===== src/rtl/fx_convert_pipe.sv =====
// rtl/fx_convert_pipe.sv - signed fixed-point format converter with rounding, overflow handling and delay line
module fx_convert_pipe #(
  parameter int IN_W       = 13,
  parameter int IN_FRAC    = 8,
  parameter int OUT_W      = 8,
  parameter int OUT_FRAC   = 4,
  parameter int ROUND_MODE = 1,
  parameter int SAT_MODE   = 1,
  parameter int DELAY      = 2,
  parameter int CNT_W      = 16
) (
  input  logic             clk,
  input  logic             rst_n,
  input  logic             i_valid,
  input  logic [IN_W-1:0]  i_data,
  input  logic             cnt_clr,
  output logic             o_valid,
  output logic [OUT_W-1:0] o_data,
  output logic             o_ovf,
  output logic [CNT_W-1:0] ovf_cnt
);

  localparam int D  = IN_FRAC - OUT_FRAC;
  localparam int SH = (D > 0) ? D : 0;
  localparam int LS = (D < 0) ? -D : 0;
  // One spare MSB so the rounding increment can never carry into the sign.
  localparam int WW = IN_W + LS + 1;
  localparam int CW = ((WW > OUT_W) ? WW : OUT_W) + 1;

  logic signed [WW-1:0] ext;
  logic signed [WW-1:0] q;
  logic signed [CW-1:0] qc;
  logic [CW-OUT_W:0]    hi;
  logic                 ovf;
  logic [OUT_W-1:0]     sat_val;
  logic [OUT_W-1:0]     q_data;

  assign ext = {{(LS+1){i_data[IN_W-1]}}, i_data} << LS;

  if (SH > 0) begin : g_round
    localparam logic [WW-1:0] HALF = {{(WW-1){1'b0}}, 1'b1} << (SH - 1);
    logic                 tie;
    logic signed [WW-1:0] add;
    logic signed [WW-1:0] sum;

    always_comb begin
      tie = (ext[SH-1:0] == HALF[SH-1:0]);
      add = '0;
      // Convergent only drops the increment on a tie whose floor is already even.
      if (ROUND_MODE == 1 || (ROUND_MODE == 2 && !(tie && !ext[SH])))
        add = HALF;
      sum = ext + add;
      q   = sum >>> SH;
    end
  end else begin : g_exact
    assign q = ext;
  end

  assign qc      = {{(CW-WW){q[WW-1]}}, q};
  assign hi      = qc[CW-1:OUT_W-1];
  assign ovf     = !((&hi) || !(|hi));
  assign sat_val = qc[CW-1] ? {1'b1, {(OUT_W-1){1'b0}}} : {1'b0, {(OUT_W-1){1'b1}}};
  assign q_data  = (ovf && SAT_MODE == 1) ? sat_val : qc[OUT_W-1:0];

  logic [DELAY-1:0] v_pipe;
  logic [DELAY-1:0] ovf_pipe;
  logic [OUT_W-1:0] d_pipe [DELAY];

  always_ff @(posedge clk) begin
    if (!rst_n) begin
      v_pipe   <= '0;
      ovf_pipe <= '0;
      for (int i = 0; i < DELAY; i++) d_pipe[i] <= '0;
    end else begin
      // Zeroing idle slots here keeps o_data/o_ovf at 0 whenever o_valid is low.
      v_pipe[0]   <= i_valid;
      d_pipe[0]   <= i_valid ? q_data : '0;
      ovf_pipe[0] <= i_valid & ovf;
      for (int i = 1; i < DELAY; i++) begin
        v_pipe[i]   <= v_pipe[i-1];
        d_pipe[i]   <= d_pipe[i-1];
        ovf_pipe[i] <= ovf_pipe[i-1];
      end
    end
  end

  assign o_valid = v_pipe[DELAY-1];
  assign o_data  = d_pipe[DELAY-1];
  assign o_ovf   = ovf_pipe[DELAY-1];

  always_ff @(posedge clk) begin
    if (!rst_n || cnt_clr)
      ovf_cnt <= '0;
    else if (o_valid && o_ovf && ovf_cnt != '1)
      ovf_cnt <= ovf_cnt + CNT_W'(1);
  end

endmodule


===== config.mk =====
export PLATFORM = asap7
export DESIGN_NAME = fx_convert_pipe
export DESIGN_NICKNAME = d
export VERILOG_FILES = /design/src/rtl/fx_convert_pipe.sv
export SDC_FILE = /design/constraint.sdc
export NUM_CORES = 1
export LEC_CHECK = 0
export ABC_AREA = 1
export BUFFER_PORTS_ARGS = -buffer_cell BUFx2_ASAP7_75t_R
export CAP_MARGIN = 15
export CORE_MARGIN = 1.2
export CORE_UTILIZATION = 55
export CORNER = TC
export CTS_CLUSTER_DIAMETER = 30
export DETAILED_ROUTE_END_ITERATION = 8
export GPL_ROUTABILITY_DRIVEN = 0
export MAX_ROUTING_LAYER = M5
export PLACE_DENSITY_LB_ADDON = 0.12
export SYNTH_ARGS = -nofsm -noshare
export SYNTH_HDL_FRONTEND = slang
export SYNTH_SLANG_ARGS = --single-unit

===== constraint.sdc =====
# times in ps, capacitances in fF
create_clock -name clk -period 310 [get_ports clk]
set_clock_uncertainty 5 [all_clocks]
set_input_delay 77.5 -clock clk [delete_from_list [all_inputs] [get_ports clk]]
set_output_delay 77.5 -clock clk [all_outputs]
set_load 5 [all_outputs]

# Word level (Yosys, flattened, before mapping)
# Memory sizes are Yosys's and may differ from the RTL's.
# Cells that the tools add are included.
# op_classes
mux	7
n_shift	0
reduce_logical	9
n_mul	0
eq_ne	1
order_cmp	0
n_div	0
bitwise_logic	3
n_addsub	2
# op_table
cell	n
two-way mux 8 bit	5
adder 16 x 1 -> 16 bit, second input constant	1
inequality test 16 bit, second input constant	1
adder 13 x 5 -> 14 bit, second input constant	1
zero test 1 bit	3
AND reduction 3 bit	1
OR reduction 3 bit	1
logical AND 1 bit	2
logical OR 1 bit	2
two-way mux 1 bit	2
OR 1 bit	2
AND 1 bit	1
# totals
mem_bits_rw	16
n_memories	1
latch_bits	0
romBits	0
register_bits	20
# memory_table
memory	words	width	read_ports	rd_clocked_by_memory_dff	wr	line	rtl
d_pipe	2	8	2	0	2	67	logic [OUT_W-1:0] d_pipe [DELAY];

# Logic depth before layout (Yosys ltp)
# Gate-level depths: netlist of the first run.
# logic_depth
depth_word	7
mapped_depth	8

# Least setup slack after synthesis of the first run
# No wires, ideal clock.
# synth_path
kind	reg-to-reg
from	reg ovf_cnt[3]
to	reg ovf_cnt[12]
path_slack_ps	33.0
n_path_buf	0
arrival_ps	251.4
path_stages_with_launch	8
cell_sequence	DFFHQNx1 > INVx8 > NAND3x2 > NOR2x2 > AOI21x1 > NAND2x1 > AND2x2 > NOR2x2
# synth_between
elab_chain_cells	2
elab_cells_between_ends	3
cone_classes	1 x add/sub; 1 x eq/ne; 1 x reduce/logical
# synth_lines
element	line	rtl
start, declared	20	output logic [CNT_W-1:0] ovf_cnt
start signal, assigned	95	ovf_cnt <= ovf_cnt + CNT_W'(1);
branches (longest 2 deep; another with adder 16 x 1 -> 16 bit)	--	
# Parallel ways; which one is timed is not known.
# A chain may end at the register's enable or synchronous reset.

# Worst setup path after layout of the first run
# layout_path
from	reg ovf_cnt[4]
to	reg ovf_cnt[12]
# The elaborated chain is that of the path after synthesis.

==> results.tsv, run 1 <==
stage	metric	value	unit
die	die height	9.44	microns
timing	RSZ-0062 raised after global routing	no	
setup_path	Worst R2R Setup Slack	35	ps
yosys	Yosys reg bits	36	
power_and_ir_drop	maximum vdd drop	1.68	mV
clock_network	Hold Buf Count CTS	0	
setup_path	reg2reg start	ovf_cnt[4]	
routing	drt via density	5.32	
routing	M3 wire len	191	microns
setup_path	CP max stage cell	DFFHQNx1	
clock_network	# resized after CTS	0	
timing	Final Worst Setup Slack	35.0	ps
final_layout	final cell count without fillers	308	
grt	Total Routing Usage GR	7.47	%
clock_network	register clock-pin slew on the reported worst setup and hold paths	35	ps
yosys	Unique masters post-synth	24	
routing	M2 Routed Length	141	microns
yosys	sequential share of the synthesized area	38.5	%
flow_run	total of max-cap violations	0	
routing	WL/cell	1.19	microns
timing	fin crit period	275	ps
routing	remaining routing DRC violations	0	
power_and_ir_drop	switching part of the total	25.8	%
setup_path	Setup Crit Path Kind	reg2reg	
power_and_ir_drop	Pint	0.182	mW
power_and_ir_drop	switching power total	0.0631	mW
setup_path	max incr delay on CP	79	ps
die	row cnt	25	
final_layout	most common cell after layout, fill and taps aside	BUFx2	
place	Final HPWL DP	315	microns
timing	Final period util	88.7	%
die	IO Pins	43	
grt	pin count of the biggest net entering global routing	21	
timing	worst rel slew slack	73.1	%
setup_path	crit path DAT	321	ps
die	die width	9.44	microns
routing	Starting DRT DRC Count	12	
worst_hold_path	Worst Min Path Start	i_data[12]	
worst_hold_path	Worst Hold Class	in2reg	
yosys	Synth Warn #	1	
power_and_ir_drop	PD cells	7700	nW/um^2
worst_hold_path	Worst Hold Path Cells	2	
power_and_ir_drop	Static Leakage	26.7	nW
grt	first-pass GRT wire length	657	microns
outcome	outcome	finished, final reports clean	
timing	WHS	37.5	ps
routing	remaining antenna violation count	0	
setup_path	Critical R2R Capture	ovf_cnt[12]	
yosys	Netlist Area Pre-Place	27.3	sq um
clock_network	Root Driver	BUFx2	
yosys	Synth area leaders	DFFHQNx1, NOR2x1, AOI21x1	
final_layout	share of layout cells above drive strength 1	32.6	%
die	core area	47.0	sq um
timing	max frequency	3.64	GHz
grt	GR Util M4	1.66	%
yosys	Syn Nets	234	
clock_network	H-Tree Depth	2	
setup_path	CP required	356	ps
power_and_ir_drop	Design Power	0.245	mW
clock_network	Max clock buf depth	2	
clock_network	total CTS buffers	5	
worst_hold_path	hold endpoint	d_pipe[0][7]	
final_layout	Final #Nets	274	
clock_network	CTS sink count	36	
setup_path	critical path buffer and inverter count	1	
setup_path	critical path endpoint category	flip-flop	
routing	drt first pass iters	2	
setup_path	crit-path max FO	5	
grt	GR Overflow Total	0	
yosys	Synth Instances	217	
final_layout	commonest cells after routing, fill and taps aside	BUFx2, INVx1, NOR2x1, DFFHQNx1, NAND2x1	
clock_network	Post-CTS Setup Bufs	0	
setup_path	CP top delay family	simple AND/OR/NAND/NOR gates	
power_and_ir_drop	Clock power frac	30.6	%
final_layout	Inserted Diodes	0	
timing	actual slew at the worst max-slew pin	85.9	ps
timing	Final Hold Fails	0	
setup_path	crit-path cells	NOR2x1 > NAND2x1 > NOR2x2 > BUFx3 > AND2x2 > NAND2x1 > AND2x2 > NOR2x2	
routing	M4 layer wire length in the routed design	12	microns
clock_network	CTS tree	built	
yosys	area share of the largest cell type after synthesis	38.5	%
place	Post-Place Setup Slack	32.0	ps
setup_path	Worst setup SP type	flip-flop	
power_and_ir_drop	sequential share of power	57.8	%
place	Port Buffer Count	39	
grt	vias in the first global route	1678	
final_layout	Area Overhead vs Synth	16.6	%
die	Initial Utilization	58.0	%
timing	Slew Viols, Final	0	
grt	GR peak layer	M3	
die	Die Area	89.1	sq um
place	Cells after DPL	300	
timing	setup violators final	0	
routing	via count	1640	
setup_path	worst-case reg-to-reg path depth	8	
timing	setup TNS	0	ps
yosys	Yosys top cell by area	DFFHQNx1	
yosys	post-synthesis average cell area	0.126	sq um
clock_network	worst skew pair latency	52	ps
routing	total wire length	366	microns
grt	M3 Usage GRT	12.3	%
power_and_ir_drop	Gate power share	11.6	%
grt	M2 Use GR	11.0	%
==> through the flow <==
step	util, %	area (sq um)
floorplan	-	27.3
global placement	66.1	31.1
detailed placement	66.1	31.1
CTS	67.6	31.8
global route	67.6	31.8
finish	67.6	31.8
==> Yosys cell counts, drive strengths merged <==
master / count
NOR2: 39
XNOR2: 4
NAND3: 5
BUF: 12
AOI21: 16
NOR3: 3
AO21: 7
XOR2: 6
OA21: 3
NAND2: 20
AND3: 4
AND4: 1
AND2: 10
OR2: 1
DFFHQN: 36
INV: 39
OAI21: 11
==> cell type report <==
class / count / area (sq um)
clock inverters: 1 / 0.0729
multi-input cells: 130 / 13.9
fillers: 295 / 15.3
well taps: 50 / 1.46
inverters: 39 / 1.82
repair buffers: 45 / 3.43
clock buffers: 7 / 0.598
flip-flops and latches: 36 / 10.5
==> worst max-delay path by stage <==
stage,from,end,cells past startpoint
floorplan,ovf_cnt[3],ovf_cnt[12],7
global placement,i_data[5],ovf_pipe[0],8
detailed placement,i_data[5],ovf_pipe[0],8
CTS,ovf_cnt[4],ovf_cnt[12],8
global route,ovf_cnt[12],ovf_cnt[0],8
finish,ovf_cnt[4],ovf_cnt[12],8
==> flip-flops by register name, summed over array words and instances, names as in the netlist <==
register,flops
ovf_pipe,2
v_pipe,2
d_pipe,16
ovf_cnt,16
==> worst register-to-register path: cells and delay by family (launching register included) <==
family,cells,stage delay (ps)
flip-flops,1,79
buffers and inverters,1,28
AND/OR/NAND/NOR,7,162
==> cell families after synthesis <==
group | after synthesis | share of synthesized area (%)
AND/OR/NAND/NOR | 83 | 30.2
buffers and inverters | 51 | 10.5
AO/OA/AOI/OAI | 37 | 14.9
flip-flops | 36 | 38.5
XOR/XNOR | 10 | 5.89
==> per-layer routing <==
layer	up-vias	part of all wire (%)
M7	-	0
M5	0	5.2
M6	0	0
M4	26	3.3
M1	729	-
M2	830	39
M3	55	52
==> power by group through the flow <==
stage	clock network (mW)	logic, mW	registers (mW)
global placement	0	0.0284	0.148
floorplan	0	0.0216	0.148
global route	0.0799	0.0300	0.142
CTS	0.0764	0.0287	0.142
detailed placement	0	0.0286	0.148
finish	0.0748	0.0284	0.142
Power figures use the tool's default switching activity.
==> run 2: changes to the inputs <==
MAX_ROUTING_LAYER = not set   (was M5)
==> run 2 against run 1 <==
  * Register-to-register slack about the same
  * Critical path depth stayed put
  * Die area did not move
  * Maximum frequency down 0.10%
  * Critical endpoint unchanged
  * Highest routed layer unchanged
==> results.tsv, run 2 (synthesis gave the netlist of run 1 again) <==
stage	metric	value	unit	change
clock_network	# resized after CTS	0		unchanged
grt	first-pass GRT wire length	661	microns	was 657 microns
final_layout	commonest cells after routing, fill and taps aside	BUFx2, INVx1, NOR2x1, DFFHQNx1, NAND2x1		unchanged
clock_network	CTS sink count	36		unchanged
grt	GR Overflow Total	0		unchanged
timing	WHS	37.1	ps	was 37.5 ps
routing	total wire length	365	microns	was 366 microns
place	Final HPWL DP	315	microns	about the same
final_layout	Final #Nets	274		unchanged
final_layout	Final Cell Area	31.8	sq um	unchanged
clock_network	total CTS buffers	5		unchanged
power_and_ir_drop	switching power total	0.0629	mW	was 0.0631 mW
clock_network	Post-CTS Setup Bufs	0		unchanged
timing	RSZ-0062 raised after global routing	no		unchanged
final_layout	Inserted Diodes	0		unchanged
place	Cells after DPL	300		unchanged
power_and_ir_drop	switching part of the total	25.7	%	was 25.8%
final_layout	area of the multi-input gates	13.9	sq um	unchanged
timing	fin crit period	275	ps	about the same
routing	WL/cell	1.19	microns	about the same
die	die width	9.44	microns	unchanged
setup_path	max incr delay on CP	79	ps	about the same
setup_path	crit path DAT	320	ps	was 321 ps
setup_path	CP max stage cell	DFFHQNx1		unchanged
final_layout	# fillers	297		was 295
routing	remaining antenna violation count	0		unchanged
routing	drt via density	5.18		was 5.32
setup_path	Critical Path Stages	8		unchanged
clock_network	Max clock buf depth	2		unchanged
final_layout	most common cell after layout, fill and taps aside	BUFx2		unchanged
clock_network	CTS tree	built		unchanged
setup_path	Worst R2R Setup Slack	35	ps	about the same
die	row cnt	25		unchanged
grt	Total Routing Usage GR	5.80	%	was 7.47%
final_layout	FF+latch area	10.5	sq um	unchanged
outcome	outcome	finished, final reports clean		unchanged
routing	Starting DRT DRC Count	15		was 12
power_and_ir_drop	PD cells	7700	nW/um^2	about the same
final_layout	biggest regs	d_pipe (16), ovf_cnt (16)		unchanged
setup_path	Worst setup SP type	flip-flop		unchanged
final_layout	final cell count without fillers	308		unchanged
clock_network	Root Driver	BUFx2		unchanged
timing	setup TNS	0	ps	unchanged
place	Placed Area	31.1	sq um	unchanged
die	IO Pins	43		unchanged
clock_network	worst skew pair latency	52	ps	about the same
power_and_ir_drop	Static Leakage	26.7	nW	unchanged
final_layout	Area Overhead vs Synth	16.6	%	unchanged
final_layout	share of layout cells above drive strength 1	32.6	%	unchanged
worst_hold_path	Worst Hold Class	in2reg		unchanged
timing	Final period util	88.8	%	was 88.7%
clock_network	H-Tree Depth	2		unchanged
setup_path	CP top delay family	simple AND/OR/NAND/NOR gates		unchanged
flow_run	total of max-cap violations	0		unchanged
routing	drt first pass iters	2		unchanged
die	die height	9.44	microns	unchanged
timing	Final Hold Fails	0		unchanged
grt	pin count of the biggest net entering global routing	21		unchanged
setup_path	crit-path max FO	5		unchanged
power_and_ir_drop	Clock power frac	30.5	%	was 30.6%
setup_path	crit-path cells	NOR2x1 > NAND2x1 > NOR2x2 > BUFx3 > AND2x2 > NAND2x1 > AND2x2 > NOR2x2		unchanged
setup_path	Setup Crit Path Kind	reg2reg		unchanged
die	Initial Utilization	58.0	%	unchanged
grt	vias in the first global route	1632		was 1,678
timing	max frequency	3.63	GHz	was 3.64 GHz
power_and_ir_drop	maximum vdd drop	1.68	mV	about the same
timing	actual slew at the worst max-slew pin	84.0	ps	was 85.9 ps
setup_path	critical path endpoint category	flip-flop		unchanged
timing	setup violators final	0		unchanged
power_and_ir_drop	Gate power share	11.6	%	about the same
timing	worst rel slew slack	73.8	%	was 73.1%
clock_network	register clock-pin slew on the reported worst setup and hold paths	35	ps	about the same
power_and_ir_drop	Pint	0.182	mW	about the same
power_and_ir_drop	sequential share of power	57.9	%	was 57.8%
clock_network	Hold Buf Count CTS	0		unchanged
setup_path	critical path buffer and inverter count	1		unchanged
routing	via count	1595		was 1,640
die	core area	47.0	sq um	unchanged
worst_hold_path	Worst Hold Path Cells	2		unchanged
setup_path	CP required	355	ps	was 356 ps
setup_path	worst-case reg-to-reg path depth	8		unchanged
routing	remaining routing DRC violations	0		unchanged
timing	Slew Viols, Final	0		unchanged
place	Port Buffer Count	39		unchanged
die	Die Area	89.1	sq um	unchanged
-- run 2: cell counts in the layout (fill, tap and decap cells not counted) --
No cell type changed its count.
-- run 2: area by class of cell --
| cell class | count | share of cell area [%] |
|---|---|---|
| inverters | 39 | 5.74 |
| flip-flops and latches | 36 | 33.0 |
| multi-input cells | 130 | 43.7 |
| repair buffers | 45 | 10.8 |
| well taps | 50 | 4.59 |
| clock inverters | 1 | 0.229 |
| clock buffers | 7 | 1.88 |
-- run 2: power by group through the flow --
stage               clock, mW  sequential [mW]  combinational (mW)
floorplan                   0            0.148              0.0216
global placement            0            0.148              0.0283
detailed placement          0            0.148              0.0286
CTS                    0.0763            0.142              0.0287
global route           0.0800            0.142              0.0299
finish                 0.0746            0.142              0.0284
-- run 2: worst reg2reg max path: stages, from the launching register on --
cell	delay, ps
DFFHQNx1	79
NOR2x1	23
NAND2x1	22
NOR2x2	22
BUFx3	28
AND2x2	22
NAND2x1	29
AND2x2	33
NOR2x2	11
-- run 2: path summary, 6_finish.rpt --
path / endpoint / start
worst max-delay path: ovf_cnt[12] / ovf_cnt[4]
worst max register to register: ovf_cnt[12] / ovf_cnt[4]
worst min-delay path: d_pipe[0][7] / i_data[12]
worst min register to register: d_pipe[0][12] / d_pipe[0][4]
-- run 2: routing by layer --
metal	routed length, microns	vias up	part of all wire (%)	global-route usage (%)
M6	0	0	0	0
M3	191	49	52	12.3
M2	130	791	36	10.7
M4	23	26	6.3	2.44
M1	-	729	-	-
M5	18	0	4.9	2.63
M7	0	-	0	0
-- run 2: metrics by stage --
step / worst slack [ps] / util, % / power, mW
6_report: 34.7 / 67.6 / 0.245
5_1_grt: 22.7 / 67.6 / 0.252
4_1_cts: 33.2 / 67.6 / 0.247
3_5_place_dp: 32.6 / 66.1 / 0.176
3_3_place_gp: 34.8 / 66.1 / 0.176
2_1_floorplan: 33.0 / - / 0.169
==> run 3: changes to the inputs <==
clock period = 307 ps   (was 310 ps; I/O delays follow)
==> run 3 against run 2 <==
  * Critical path depth shrank 1
  * Sequential share of layout area fell by 0.14 points
  * Design area is 0.41% higher
  * Highest routed layer unchanged
  * Utilization grew 0.28 points
  * Total power is 8.7% higher
  * Sequential cell count did not move
  * Wire length is 1.1% higher
  * Hold slack got worse by 1.1 ps
  * Via count rose by 1.7%
  * Global-route usage about the same
  * Cell count down 0.32%
==> results.tsv, run 3 (synthesis gave the netlist of run 1 again) <==
stage	metric	value	unit	change
clock_network	Max clock buf depth	2		unchanged
die	row cnt	25		unchanged
routing	total wire length	369	microns	was 365 microns
timing	Slew Viols, Final	0		unchanged
final_layout	Inserted Diodes	0		unchanged
setup_path	most used cell, CP	NOR2x1		
setup_path	max incr delay on CP	77	ps	was 79 ps
clock_network	Root Driver	BUFx2		unchanged
routing	drt first pass iters	3		was 2
grt	first-pass GRT wire length	656	microns	was 661 microns
grt	Total Routing Usage GR	5.79	%	was 5.80%
clock_network	CTS sink count	36		unchanged
grt	vias in the first global route	1618		was 1,632
routing	remaining antenna violation count	0		unchanged
final_layout	most common cell after layout, fill and taps aside	BUFx2		unchanged
place	Final HPWL DP	313	microns	was 315 microns
routing	M2 Routed Length	131	microns	was 130 microns
grt	GR Overflow Total	0		unchanged
clock_network	worst skew pair latency	51	ps	was 52 ps
final_layout	Final #Nets	273		was 274
die	Initial Utilization	58.0	%	unchanged
routing	via count	1622		was 1,595
clock_network	Hold Buf Count CTS	0		unchanged
timing	Final period util	88.1	%	was 88.8%
clock_network	H-Tree Depth	2		unchanged
clock_network	CTS tree	built		unchanged
final_layout	biggest regs	d_pipe (16), ovf_cnt (16)		unchanged
clock_network	total CTS buffers	5		unchanged
clock_network	Post-CTS Setup Bufs	0		unchanged
timing	max frequency	3.70	GHz	was 3.63 GHz
setup_path	CP max stage cell	DFFHQNx1		unchanged
timing	worst rel slew slack	73.5	%	was 73.8%
die	core area	47.0	sq um	unchanged
die	Die Area	89.1	sq um	unchanged
final_layout	Area Overhead vs Synth	17.1	%	was 16.6%
setup_path	crit-path cells	NOR2x1 > NAND2x1 > NOR2x1 > AOI21x1 > BUFx6f > AND2x2 > OA21x2		was NOR2x1 > NAND2x1 > NOR2x2 > BUFx3 > AND2x2 > NAND2x1 > AND2x2 > NOR2x2
die	IO Pins	43		unchanged
routing	M4 layer wire length in the routed design	23	microns	unchanged
die	die width	9.44	microns	unchanged
routing	Starting DRT DRC Count	5		was 15
flow_run	total of max-cap violations	0		unchanged
timing	setup violators final	0		unchanged
final_layout	final cell count without fillers	307		was 308
grt	pin count of the biggest net entering global routing	25		was 21
setup_path	Setup Crit Path Kind	reg2reg		unchanged
power_and_ir_drop	maximum vdd drop	2.06	mV	was 1.68 mV
setup_path	crit-path max FO	24		was 5
setup_path	CP required	342	ps	was 355 ps
outcome	outcome	finished, final reports clean		unchanged
timing	fin crit period	270	ps	was 275 ps
place	Port Buffer Count	39		unchanged
final_layout	# fillers	292		was 297
routing	WL/cell	1.20	microns	was 1.19 microns
timing	Final Hold Fails	0		unchanged
final_layout	share of layout cells above drive strength 1	32.3	%	was 32.6%
timing	RSZ-0062 raised after global routing	no		unchanged
power_and_ir_drop	Static Leakage	26.9	nW	was 26.7 nW
worst_hold_path	Worst Hold Class	in2reg		unchanged
clock_network	# resized after CTS	0		unchanged
setup_path	critical path endpoint category	flip-flop		unchanged
place	Cells after DPL	299		was 300
clock_network	register clock-pin slew on the reported worst setup and hold paths	33	ps	was 35 ps
die	die height	9.44	microns	unchanged
setup_path	crit path DAT	306	ps	was 320 ps
routing	M3 wire len	193	microns	was 191 microns
timing	setup TNS	0	ps	unchanged
routing	drt via density	5.28		was 5.18
final_layout	commonest cells after routing, fill and taps aside	BUFx2, INVx1, NOR2x1, DFFHQNx1, NAND2x1		unchanged
routing	remaining routing DRC violations	0		unchanged
setup_path	Worst setup SP type	flip-flop		unchanged
power_and_ir_drop	PD cells	8330	nW/um^2	was 7700 nW/um^2
timing	actual slew at the worst max-slew pin	84.7	ps	was 84.0 ps
-- run 3: changes by cell type in the layout (fill, tap and decap cells not counted) --
cell,change
BUFx4f,-1
BUFx3,-1
INVx3,-1
BUFx10,+2
-- run 3: layout make-up --
class	instances	area [sq um]	share of cell area, %
clock buffers	8	0.889	2.79
inverters	39	1.82	5.71
multi-input cells	130	13.9	43.6
flip-flops and latches	36	10.5	32.9
well taps	50	1.46	4.57
repair buffers	44	3.34	10.5
-- run 3: report_power, final --
part           internal (mW)  switching (mW)  total (mW)
clock network         0.0496          0.0446      0.0942
registers              0.142         0.00125       0.143
logic                 0.0119          0.0167      0.0286
-- run 3: worst paths after layout --
check          startpoint            end  slack [ps]  cells after the start
max           ovf_cnt[12]     ovf_cnt[1]          37                      7
min            i_data[12]   d_pipe[0][7]          36                      2
max reg2reg   ovf_cnt[12]     ovf_cnt[1]          37                      7
min reg2reg  d_pipe[0][4]  d_pipe[0][12]          40                      1
-- run 3: per-layer routing --
layer,vias up,share of wire [%],global-route usage (%)
M6,0,0,0
M4,25,6.2,2.11
M7,-,0,0
M3,63,52,12.6
M2,807,36,10.6
M5,0,5.4,2.73
M1,727,-,-
-- run 3: per-stage QoR --
stage	total power [mW]	utilization (%)	hold slack, ps	instance area, sq um	setup WS, ps
after floorplan	0.171	-	43.9	27.3	30.0
after global placement	0.178	66.0	43.9	31.0	32.9
after detailed placement	0.178	66.0	44.0	31.0	31.5
after CTS	0.267	67.8	34.8	31.9	36.4
after global routing	0.273	67.8	32.3	31.9	22.3
final	0.266	67.8	36.0	31.9	36.6
-- run 3: worst max-delay path, delay by kind of cell, from the launching register on --
| family | cells | cell delay [ps] |
|---|---|---|
| simple gates | 4 | 99 |
| flops | 1 | 77 |
| buf+inv | 1 | 35 |
| compound gates | 2 | 41 |
